$ cat src/rtl/serial_subtractor_pkg.sv
// Shared definitions for the multi-cycle arithmetic blocks.
//   state_e     : IDLE/RUN/DONE encoding used by the serial datapaths
//   num_digits  : digits per operation (N = width / digit)
//   cnt_width   : counter width for N digits, never narrower than 1 bit
package serial_subtractor_pkg;

  typedef enum logic [1:0] {
    S_IDLE = 2'b00,
    S_RUN  = 2'b01,
    S_DONE = 2'b10
  } state_e;

  function automatic int unsigned num_digits(input int unsigned width, input int unsigned digit);
    return width / digit;
  endfunction

  function automatic int unsigned cnt_width(input int unsigned n);
    return (n > 1) ? $clog2(n) : 1;
  endfunction

endpackage

$ cat src/rtl/half_subtractor.sv
// One-bit half subtractor: i_bit1 - i_bit2.
//   i_bit1   : minuend bit
//   i_bit2   : subtrahend bit
//   o_diff   : difference bit
//   o_borrow : borrow out (set when i_bit1 < i_bit2)
module half_subtractor (
  input  logic i_bit1,
  input  logic i_bit2,
  output logic o_diff,
  output logic o_borrow
);

  assign o_diff   = i_bit1 ^ i_bit2;
  assign o_borrow = ~i_bit1 & i_bit2;

endmodule

$ cat src/rtl/serial_subtractor.sv
// Digit-serial subtractor: D = A - B - bin over WIDTH bits, DIGIT bits per clock, LSB first.
//   i_clk, i_rst          : clock, asynchronous active-high reset
//   i_in_valid/o_in_ready : operand handshake (i_a, i_b, i_bin captured on accept)
//   i_out_ready/o_out_valid : result handshake
//   o_diff, o_bout, o_zero  : difference mod 2^WIDTH, final borrow, difference-is-zero
// Results are registered once per operation and held until the next one completes.
module serial_subtractor
  import serial_subtractor_pkg::*;
#(
  parameter int unsigned WIDTH = 128,
  parameter int unsigned DIGIT = 1
) (
  input  logic             i_clk,
  input  logic             i_rst,
  input  logic             i_in_valid,
  output logic             o_in_ready,
  input  logic [WIDTH-1:0] i_a,
  input  logic [WIDTH-1:0] i_b,
  input  logic             i_bin,
  output logic             o_out_valid,
  input  logic             i_out_ready,
  output logic [WIDTH-1:0] o_diff,
  output logic             o_bout,
  output logic             o_zero
);

  localparam int unsigned N  = num_digits(WIDTH, DIGIT);
  localparam int unsigned CW = cnt_width(N);
  localparam logic [CW-1:0] LAST = CW'(N - 1);

  state_e           state_q, state_d;
  logic [CW-1:0]    cnt_q, cnt_d;
  logic [WIDTH-1:0] a_q, a_d, b_q, b_d, res_q, res_d;
  logic             borrow_q, borrow_d;
  logic [WIDTH-1:0] diff_q, diff_d;
  logic             bout_q, bout_d, zero_q, zero_d;
  logic             in_ready_q, in_ready_d, out_valid_q, out_valid_d;

  // Borrow chain across the DIGIT bits handled this cycle.
  logic [DIGIT:0]   chain;
  logic [DIGIT-1:0] digit_diff;

  assign chain[0] = borrow_q;

  for (genvar k = 0; k < DIGIT; k++) begin : g_bit
    logic d1, br1, br2;
    half_subtractor u_hs_ab (
      .i_bit1  (a_q[k]),
      .i_bit2  (b_q[k]),
      .o_diff  (d1),
      .o_borrow(br1)
    );
    half_subtractor u_hs_bin (
      .i_bit1  (d1),
      .i_bit2  (chain[k]),
      .o_diff  (digit_diff[k]),
      .o_borrow(br2)
    );
    assign chain[k+1] = br1 | br2;
  end

  // New digit enters at the MSB end; after N shifts the first digit sits at bit 0.
  logic [WIDTH+DIGIT-1:0] res_wide;
  logic [WIDTH-1:0]       res_shift;
  assign res_wide  = {digit_diff, res_q};
  assign res_shift = res_wide[WIDTH+DIGIT-1:DIGIT];

  always_comb begin
    state_d  = state_q;
    cnt_d    = cnt_q;
    a_d      = a_q;
    b_d      = b_q;
    res_d    = res_q;
    borrow_d = borrow_q;
    diff_d   = diff_q;
    bout_d   = bout_q;
    zero_d   = zero_q;
    unique case (state_q)
      S_IDLE: begin
        // in_ready_q gates acceptance so nothing is taken on the first edge out of reset.
        if (in_ready_q && i_in_valid) begin
          a_d      = i_a;
          b_d      = i_b;
          borrow_d = i_bin;
          res_d    = '0;
          cnt_d    = '0;
          state_d  = S_RUN;
        end
      end
      S_RUN: begin
        a_d      = a_q >> DIGIT;
        b_d      = b_q >> DIGIT;
        borrow_d = chain[DIGIT];
        res_d    = res_shift;
        cnt_d    = cnt_q + CW'(1);
        if (cnt_q == LAST) begin
          cnt_d   = '0;
          diff_d  = res_shift;
          bout_d  = chain[DIGIT];
          zero_d  = (res_shift == '0);
          state_d = S_DONE;
        end
      end
      S_DONE: begin
        if (i_out_ready) state_d = S_IDLE;
      end
      default: state_d = S_IDLE;
    endcase
    in_ready_d  = (state_d == S_IDLE);
    out_valid_d = (state_d == S_DONE);
  end

  always_ff @(posedge i_clk or posedge i_rst) begin
    if (i_rst) begin
      state_q     <= S_IDLE;
      cnt_q       <= '0;
      a_q         <= '0;
      b_q         <= '0;
      res_q       <= '0;
      borrow_q    <= 1'b0;
      diff_q      <= '0;
      bout_q      <= 1'b0;
      zero_q      <= 1'b0;
      in_ready_q  <= 1'b0;
      out_valid_q <= 1'b0;
    end else begin
      state_q     <= state_d;
      cnt_q       <= cnt_d;
      a_q         <= a_d;
      b_q         <= b_d;
      res_q       <= res_d;
      borrow_q    <= borrow_d;
      diff_q      <= diff_d;
      bout_q      <= bout_d;
      zero_q      <= zero_d;
      in_ready_q  <= in_ready_d;
      out_valid_q <= out_valid_d;
    end
  end

  assign o_in_ready  = in_ready_q;
  assign o_out_valid = out_valid_q;
  assign o_diff      = diff_q;
  assign o_bout      = bout_q;
  assign o_zero      = zero_q;

endmodule

$ cat config.mk
export PLATFORM = ihp-sg13g2
export DESIGN_NAME = serial_subtractor
export DESIGN_NICKNAME = d
export VERILOG_FILES = /design/src/rtl/serial_subtractor_pkg.sv /design/src/rtl/half_subtractor.sv /design/src/rtl/serial_subtractor.sv
export SDC_FILE = /design/constraint.sdc
export NUM_CORES = 1
export LEC_CHECK = 0
export ABC_AREA = 1
export BUFFER_PORTS_ARGS = -buffer_cell sg13g2_buf_2
export CAP_MARGIN = 20
export CORE_UTILIZATION = 42
export CTS_CLUSTER_DIAMETER = 30
export DETAILED_ROUTE_END_ITERATION = 8
export SYNTH_ARGS = -nofsm -noshare
export SYNTH_HDL_FRONTEND = slang
export SYNTH_SLANG_ARGS = --single-unit
$ cat constraint.sdc
create_clock -name i_clk -period 13.53 [get_ports i_clk]
set_input_delay 0.6765 -clock i_clk [delete_from_list [all_inputs] [get_ports i_clk]]
set_output_delay 0.6765 -clock i_clk [all_outputs]
set_load 0.005 [all_outputs]
==> results.md, run 1 <==
* Internal power at 5360 uW
* Nets@finish at 3277
* DR DRC count at 0
* Critical-path maximum fanout at 8
* Setup violations, final at 0
* Period minus WS final at 2.56 ns
* Worst Path Buf+Inv at 10
* YS warnings at 1
* Max-fanout violation count at 1
* Via/cell ratio at 5.98
* Clock buffers created by TritonCTS at 186
* Via Count at 18.6k
* Switch Pwr at 1450 uW
* Sink Count at 524
* Failing checks: fanout limit
* I/O Pins at 393
* Seq/Total Area, Yosys at 0.614
* Share of layout cells above drive strength 1 at 0.237
* Final core occ at 0.561
* Syn Nets at 2537
* Final worst path period share at 0.189
* Reg power frac at 0.425
* Most frequent cell on the critical path: buf_1
* ANT nets after route at 0
* Number of global-route vias before repair at 20.0k
* Final wirelength at 89100 um
* Setup CP Type: in -> async
* Largest stage delay on the critical path at 0.27 ns
* Initial Utilization at 0.423
* Clk pwr share at 0.436
* Slew Limit Headroom at 0.869
* Post-CTS Hold Buffers at 0
* Overall power at 6810 uW
* Clock slew at reported path FFs at 0.02 ns
* Worst Path Required at 13.74 ns
* GR Util All Layers at 0.0935
* CTS Buffer Depth at 4
* FF/Latch Area at 0.0257 mm^2
* Multi-input combinational cell area at 0.0118 mm^2
* CTS Root Buffer Type: buf_16
* Final non-filler cell total at 3109
* Critical-path top delay cell: buf_1
* First-pass GRT wire length at 138000 um
* Clock Latency Late Sink at 0.40 ns
* Seq cells post-synth at 524
* Die W at 350 um
* Setup repair after global routing missed its margin: false
* Antenna Cells at 0
* Data arrival, critical path at 2.76 ns
* Port bufs at 392
* Cells after Synth at 2276
* Largest net degree at the start of global routing at 17
* Nature of the critical path endpoint: async pin
* CTS HTree Levels at 5
* Routed len/inst at 28.7 um
* Hpwl dp at 68100 um
* Cell family contributing the most delay on the critical path: buffers and inverters
* Hold Crit Class: reg -> reg
* Lkg Pwr at 3.20 uW
* Syn avg cell area at 18.4 um^2
* Total grt overflow at 0
* Slew Limit Fails at 0
* CP Launch Type: input pin
* Post-CTS setup buffers at 0
* Max-cap viol count at 0
* Core area at 0.0988 mm^2
* FMAX at 391 MHz
* Final hold violations at 0
* Gpl congestion at 0.581
* Die Y at 350 um
* CTS tree: done
* Worst slack, placed at 10.52 ns
* Placed cells at 2828
* CP Cell Sequence: buf_2 -> inv_1 -> buf_1 -> buf_1 -> buf_1 -> buf_1 -> buf_1 -> buf_1 -> buf_1 -> buf_1
* Fillers at 5064
* Unique masters post-synth at 23
* Setup_tns at 0 ns
* Die ar. at 0.123 mm^2
* Drt initial violations at 1007
* Post-CTS Resized at 0
* Logic gate share of total power at 0.139
* Detailed Routing Iterations Pass 1 at 5
* Initial antenna violation count at 0
* Post-synthesis cell area at 0.0418 mm^2
* Tap Cells at 0
* Pwr Density at 123 mW/mm^2
* Slew @ Worst Pin at 0.329 ns
* P&R area growth vs syn at 32.5%
* Final WS setup at 10.97 ns
* Peak supply drop at 1.93 mV
* Status: finished with violations
* Final Skew at 0.0192 ns
* Row count at 83
* Switching Share at 0.213
## final timing paths
kind / startpoint / end / slack [ns] / cells after the start
max: i_rst / b_q[36] / 10.97 / 10
min: o_bout / o_bout / 0.28 / 2
max reg2reg: state_q[0] / a_q[105] / 11.24 / 12
min reg2reg: o_bout / o_bout / 0.28 / 2
max in group i_clk: i_in_valid / a_q[92] / 11.23 / 11
min in group asynchronous: i_rst / res_q[53] / 0.61 / 2
## state kept, by name, indices dropped and copies added (netlist names)
register,count
a_q,128
res_q,127
o_out_valid,1
borrow_q,1
b_q,128
o_in_ready,1
state_q,1
o_zero,1
o_diff,128
o_bout,1
cnt_q,7
## synth_stat cells
| library cell | count | share of area |
|---|---|---|
| a21oi_1 | 4 | 0.00087 |
| a221oi_1 | 253 | 0.088 |
| a22oi_1 | 1 | 0.00026 |
| buf_1 | 128 | 0.022 |
| buf_16 | 22 | 0.024 |
| buf_2 | 17 | 0.0037 |
| buf_4 | 5 | 0.0017 |
| buf_8 | 2 | 0.0011 |
| dfrbpq_1 | 524 | 0.61 |
| inv_1 | 392 | 0.051 |
| inv_2 | 1 | 0.00017 |
| inv_4 | 1 | 0.00026 |
| nand2_1 | 217 | 0.038 |
| nand2_2 | 83 | 0.022 |
| nand2b_1 | 2 | 0.00043 |
| nand3_1 | 19 | 0.0041 |
| nand4_1 | 1 | 0.00026 |
| nor2_1 | 76 | 0.013 |
| nor2_2 | 4 | 0.0010 |
| nor2b_1 | 2 | 0.00043 |
| nor3_1 | 255 | 0.055 |
| o21ai_1 | 265 | 0.058 |
| xnor2_1 | 2 | 0.00069 |
## power groups by stage
stage / Clock, uW / Combinational (uW) / Sequential [uW]
5_1_grt: 3060 / 1070 / 2920
6_report: 2970 / 949 / 2890
3_3_place_gp: 0 / 911 / 2900
4_1_cts: 2980 / 953 / 2900
2_1_floorplan: 0 / 637 / 2940
3_5_place_dp: 0 / 940 / 2900
## logic make-up after synthesis
family,count (synthesis),synth area share
flip-flops,524,0.614
buffers and inverters,568,0.104
AO/OA/AOI/OAI,523,0.147
AND/OR/NAND/NOR,659,0.134
XOR/XNOR,2,0.000695
## per-stage QoR
step | instance area, um^2 | hold WS, ns
3_3_place_gp | 45600 | 0.277
5_1_grt | 55400 | 0.289
4_1_cts | 55400 | 0.287
2_1_floorplan | 41800 | 0.268
6_report | 55400 | 0.283
3_5_place_dp | 45600 | 0.280
## worst register-to-register path, delay by kind of cell, from the launching register on
family,cells,stage delay [ns]
buffers and inverters,9,1.61
AND/OR/NAND/NOR,2,0.26
flip-flops,1,0.21
AO/OA/AOI/OAI,1,0.09
## placed cells by master (no fill, tap or decap), drive strengths merged
cell type  synthesis  routed
nor3             255     255
o21ai            265     265
dfrbpq           524     524
a21oi              4       4
nand2b             2       2
buf              174     942
inv              394     459
nand4              1       1
a22oi              1       1
a221oi           253     253
nor2              80      80
xnor2              2       2
nand2            300     300
nand3             19      19
nor2b              2       2
## area by class of cell
class,count,area share
Sequential cell,524,0.464
Multi-Input combinational cell,1184,0.212
Timing Repair Buffer,726,0.108
Clock buffer,216,0.169
Clock inverter,65,0.00822
Inverter,394,0.0389
## layer usage
metal	up-vias	global-route usage	wire length [um]
Metal4	4	0.00158	1520
Metal1	9809	-	-
Metal3	238	0.159	42000
Metal2	8553	0.218	45500
Metal5	-	0.000419	124
Power figures use the tool's default switching activity.
==> inputs of run 2 (changes only) <==
- clock period: 13.53 -> 2.5 ns (I/O delays scaled with it)
==> results.md, run 2 (same netlist as run 1, synthesis figures left out) <==
* FMAX at 547 MHz
* Peak supply drop at 22.5 mV
* ANT nets after route at 0
* Antenna Cells at 0
* Hold Path Sink: b_q[127]
* Data arrival, critical path at 2.05 ns
* Critical-path maximum fanout at 8
* Commonest non-fill, non-tap cell in the layout: dfrbpq_1
* Nature of the critical path endpoint: register
* Tap Cells at 0
* Clock slew at reported path FFs at 0.02 ns
* Period minus WS final at 1.83 ns
* Reg2reg start: state_q[0]
* Initial Utilization at 0.423
* Overall power at 37600 uW
* Initial antenna violation count at 0
* CP Launch Type: register
* Nets@finish at 3559
* Status: finished with violations
* Hpwl dp at 68900 um
* Total grt overflow at 0
* Number of global-route vias before repair at 21.8k
* Drt initial violations at 1467
* CTS tree: done
* FF-to-FF setup slack at 0.67 ns
* Final core occ at 0.607
* Sink Count at 524
* Final WS setup at 0.670 ns
* Die ar. at 0.123 mm^2
* Routed len/inst at 29.8 um
* Setup repair after global routing missed its margin: false
* I/O Pins at 393
* Detailed Routing Iterations Pass 1 at 7
* Max-cap viol count at 0
* Slew Limit Fails at 0
* GR Util All Layers at 0.106
* Slew @ Worst Pin at 0.409 ns
* Largest net degree at the start of global routing at 17
* Slew Limit Headroom at 0.837
* DR DRC count at 0
* Max-fanout violation count at 1
* Failing checks: fanout limit
* Worst Path Required at 2.73 ns
* Register-to-Register Path Depth at 9
* Core area at 0.0988 mm^2
* CTS Root Buffer Type: buf_16
* Clock buffers created by TritonCTS at 188
* Final hold violations at 0
* Hold Crit Class: in -> reg
* Hold Crit Depth at 5
* HP Start: i_in_valid
* Final Skew at 0.0546 ns
* Via/cell ratio at 6.10
* Pwr Density at 627 mW/mm^2
* Row count at 83
* CTS HTree Levels at 5
* Hold slack at 0.154 ns
* Lkg Pwr at 3.06 uW
* CTS Buffer Depth at 4
* Final wirelength at 101000 um
* Via Count at 20.8k
* Most frequent cells in the layout: 524 x dfrbpq_1, 430 x inv_1, 402 x buf_2, 342 x buf_1, 265 x o21ai_1
* Die Y at 350 um
* Final worst path period share at 0.732
* First-pass GRT wire length at 154000 um
* P&R area growth vs syn at 43.6%
* Share of layout cells above drive strength 1 at 0.220
* Clock Latency Late Sink at 0.42 ns
* Setup CP Type: reg -> reg
* Setup violations, final at 0
* Port bufs at 392
* Worst slack, placed at 0.670 ns
* Die W at 350 um
* Setup_tns at 0 ns
* Gpl congestion at 0.579
* Reg2Reg Capture Point: b_q[30]
[run 2: cell count changes in the layout (fill, tap and decap cells not counted)]
cell	change
inv_4	-3
dlygate4sd3_1	+259
buf_1	+8
inv_2	-2
inv_1	+13
buf_4	+1
buf_2	+10
buf_16	+4
inv_8	+1
[run 2: layout make-up]
type / count / area (um^2)
multi-input combinational: 1184 / 11800
timing repair buffer: 1006 / 10400
fill: 4542 / 38800
clock buffer: 218 / 9500
inverter: 394 / 2160
sequential: 524 / 25700
clock inverter: 74 / 484
[run 2: worst max path at each step]
stage	start	to	slack, ns	cells past startpoint
final	state_q[0]	b_q[30]	0.67	9
after global routing	cnt_q[1]	o_diff[92]	0.41	13
after CTS	state_q[0]	o_diff[64]	0.65	10
after detailed placement	state_q[0]	o_diff[64]	0.67	10
after global placement	state_q[0]	o_diff[64]	0.73	10
after floorplan	i_rst	a_q[0]	1.02	1
[run 2: report_power, final]
group / switching (uW) / internal (uW) / total (uW)
sequential: 688 / 15000 / 15700
clock: 4110 / 12200 / 16400
combinational: 3350 / 2220 / 5570
[run 2: what timing repair did]
item,in CTS,in global routing
hold buffers,258,1
endpoints found under the hold margin,258,2
gates resized for setup,0,0
endpoints found under the setup margin,0,0
setup buffers,0,0
[run 2: stage by stage]
stage	std cells	area, um^2
finish	3400	60000
global route	3400	60000
CTS	3399	60000
detailed placement	2849	45800
global placement	2849	45800
floorplan	2276	41800
[run 2: critical path, cell delays in order (launching register included)]
cell and delay (ns):
dfrbpq_1 0.20, inv_1 0.04, nor2_1 0.24, buf_1 0.24
buf_1 0.20, buf_1 0.19, buf_1 0.20, buf_1 0.19
nor3_1 0.08, a221oi_1 0.09
[run 2: metal layers]
layer | share of wire | vias up | global-route usage | routed length [um]
Metal2 | 0.51 | 9707 | 0.258 | 51900
Metal4 | 0.057 | 2 | 0.0125 | 5790
Metal1 | - | 10400 | - | -
Metal5 | 0.00020 | - | 0 | 20
Metal3 | 0.43 | 651 | 0.163 | 43600
==> inputs of run 3 (changes only) <==
- clock period: 2.5 -> 1.9 ns (I/O delays scaled with it)
==> results.md, run 3 (same netlist as run 1, synthesis figures left out) <==
* Routed len/inst at 29.6 um
* Metal4 routed WL at 7060 um
* Largest net degree at the start of global routing at 17
* GR Util All Layers at 0.106
* CP Launch Type: register
* Post-CTS Resized at 0
* Slew Limit Headroom at 0.865
* Peak supply drop at 17.0 mV
* ANT nets after route at 0
* Initial Utilization at 0.423
* Data arrival, critical path at 1.98 ns
* Setup CP Type: reg -> reg
* Tap Cells at 0
* Hpwl dp at 69800 um
* Hold Crit Class: in -> reg
* FMAX at 577 MHz
* Setup violations, final at 0
* Failing checks: fanout limit
* Overall power at 49000 uW
* Critical-path maximum fanout at 8
* Clock slew at reported path FFs at 0.02 ns
* First-pass GRT wire length at 153000 um
* Final worst path period share at 0.912
* Port bufs at 392
* Most frequent cells in the layout: 524 x dfrbpq_1, 425 x inv_1, 416 x buf_2, 333 x buf_1, 265 x o21ai_1
* P&R area growth vs syn at 43.7%
* Detailed Routing Iterations Pass 1 at 5
* Pwr Density at 816 mW/mm^2
* Via Count at 20.8k
* Design Area, Final at 0.0601 mm^2
* Setup repair after global routing missed its margin: false
* Initial antenna violation count at 0
* Lkg Pwr at 3.04 uW
* Highest routed layer: Metal5
* Total grt overflow at 0
* Nature of the critical path endpoint: register
* Most frequent cell on the critical path: buf_1
* Share of layout cells above drive strength 1 at 0.228
* Commonest non-fill, non-tap cell in the layout: dfrbpq_1
* Setup_tns at 0 ns
* Critical-path top delay cell: nor2_1
* CTS Buffer Depth at 4
* Slew Limit Fails at 0
* Final WS setup at 0.167 ns
* Metal3 WL at 44200 um
* Core area at 0.0988 mm^2
* Largest stage delay on the critical path at 0.27 ns
* Clock buffers created by TritonCTS at 187
* Die ar. at 0.123 mm^2
* Max-fanout violation count at 1
* Worst Path Required at 2.14 ns
* CTS HTree Levels at 5
* Worst slack, placed at 0.264 ns
* Drt initial violations at 1279
* Die Y at 350 um
* Gpl congestion at 0.578
* Clock Latency Late Sink at 0.40 ns
* Max-cap viol count at 0
* I/O Pins at 393
* Final hold violations at 0
* Number of global-route vias before repair at 21.6k
* DR DRC count at 0
* Placed inst area at 0.0461 mm^2
* Final Skew at 0.0160 ns
* Antenna Cells at 0
* Row count at 83
* CP Cell Sequence: inv_1 -> nor2_1 -> buf_1 -> buf_1 -> buf_1 -> buf_1 -> nor3_1 -> a221oi_1
* Period minus WS final at 1.73 ns
* Die W at 350 um
* Status: finished with violations
* Slew @ Worst Pin at 0.339 ns
* Nets@finish at 3574
* Sink Count at 524
* Final wirelength at 101000 um
* CTS Root Buffer Type: buf_16
* Via/cell ratio at 6.09
* Wl on Metal2 at 49600 um
* CTS tree: done
[run 3: changes by cell type in the layout (fill, tap and decap cells not counted)]
| cell | change |
|---|---|
| buf_2 | +14 |
| inv_2 | +12 |
| buf_1 | -9 |
| buf_4 | +8 |
| inv_1 | -5 |
| buf_16 | -3 |
| buf_8 | -2 |
| inv_4 | +2 |
| dlygate4sd3_1 | -1 |
[run 3: final cells by class]
| type | instances | area (um^2) |
|---|---|---|
| inverters | 394 | 2160 |
| repair buffers | 1022 | 10700 |
| flip-flops and latches | 524 | 25700 |
| multi-input cells | 1184 | 11800 |
| fillers | 4637 | 38700 |
| clock buffers | 209 | 9220 |
| clock inverters | 83 | 566 |
[run 3: where the power goes]
group	internal [uW]	switching [uW]	total, uW
Combinational	2980	4390	7370
Sequential	19700	924	20600
Clock	15700	5320	21000
Total	38400	10600	49000
[run 3: stage by stage]
stage / utilization / std cells / hold WS, ns
floorplan: - / 2276 / 0.198
global placement: 0.466 / 2866 / 0.278
detailed placement: 0.466 / 2866 / 0.278
CTS: 0.608 / 3416 / 0.0631
global route: 0.608 / 3416 / 0.0634
finish: 0.608 / 3416 / 0.0860
[run 3: final timing paths]
check | to | start | slack [ns] | cells past startpoint
setup / recovery | b_q[119] | state_q[0] | 0.17 | 8
hold / removal | a_q[127] | i_in_valid | 0.09 | 5
setup reg to reg | b_q[119] | state_q[0] | 0.17 | 8
hold reg to reg | o_diff[22] | o_diff[22] | 0.28 | 2
max in group asynchronous | a_q[53] | i_rst | 1.18 | 6
min in group asynchronous | o_diff[93] | i_rst | 0.10 | 3
[run 3: repair_timing]
action	4_1_cts	5_1_grt
setup endpoints to repair	0	0
setup buffers	0	0
hold endpoints to repair	259	0
hold buffers	258	0
[run 3: worst max-delay path, delay by kind of cell, from the launching register on]
family                 cells  cell delay [ns]
buffers and inverters      5             0.88
AND/OR/NAND/NOR            2             0.38
flip-flops                 1             0.20
AO/OA/AOI/OAI              1             0.12
[run 3: routing by layer]
layer / up-vias / track usage
Metal2: 9574 / 0.251
Metal4: 9 / 0.0140
Metal5: - / 0
Metal3: 804 / 0.167
Metal1: 10400 / -
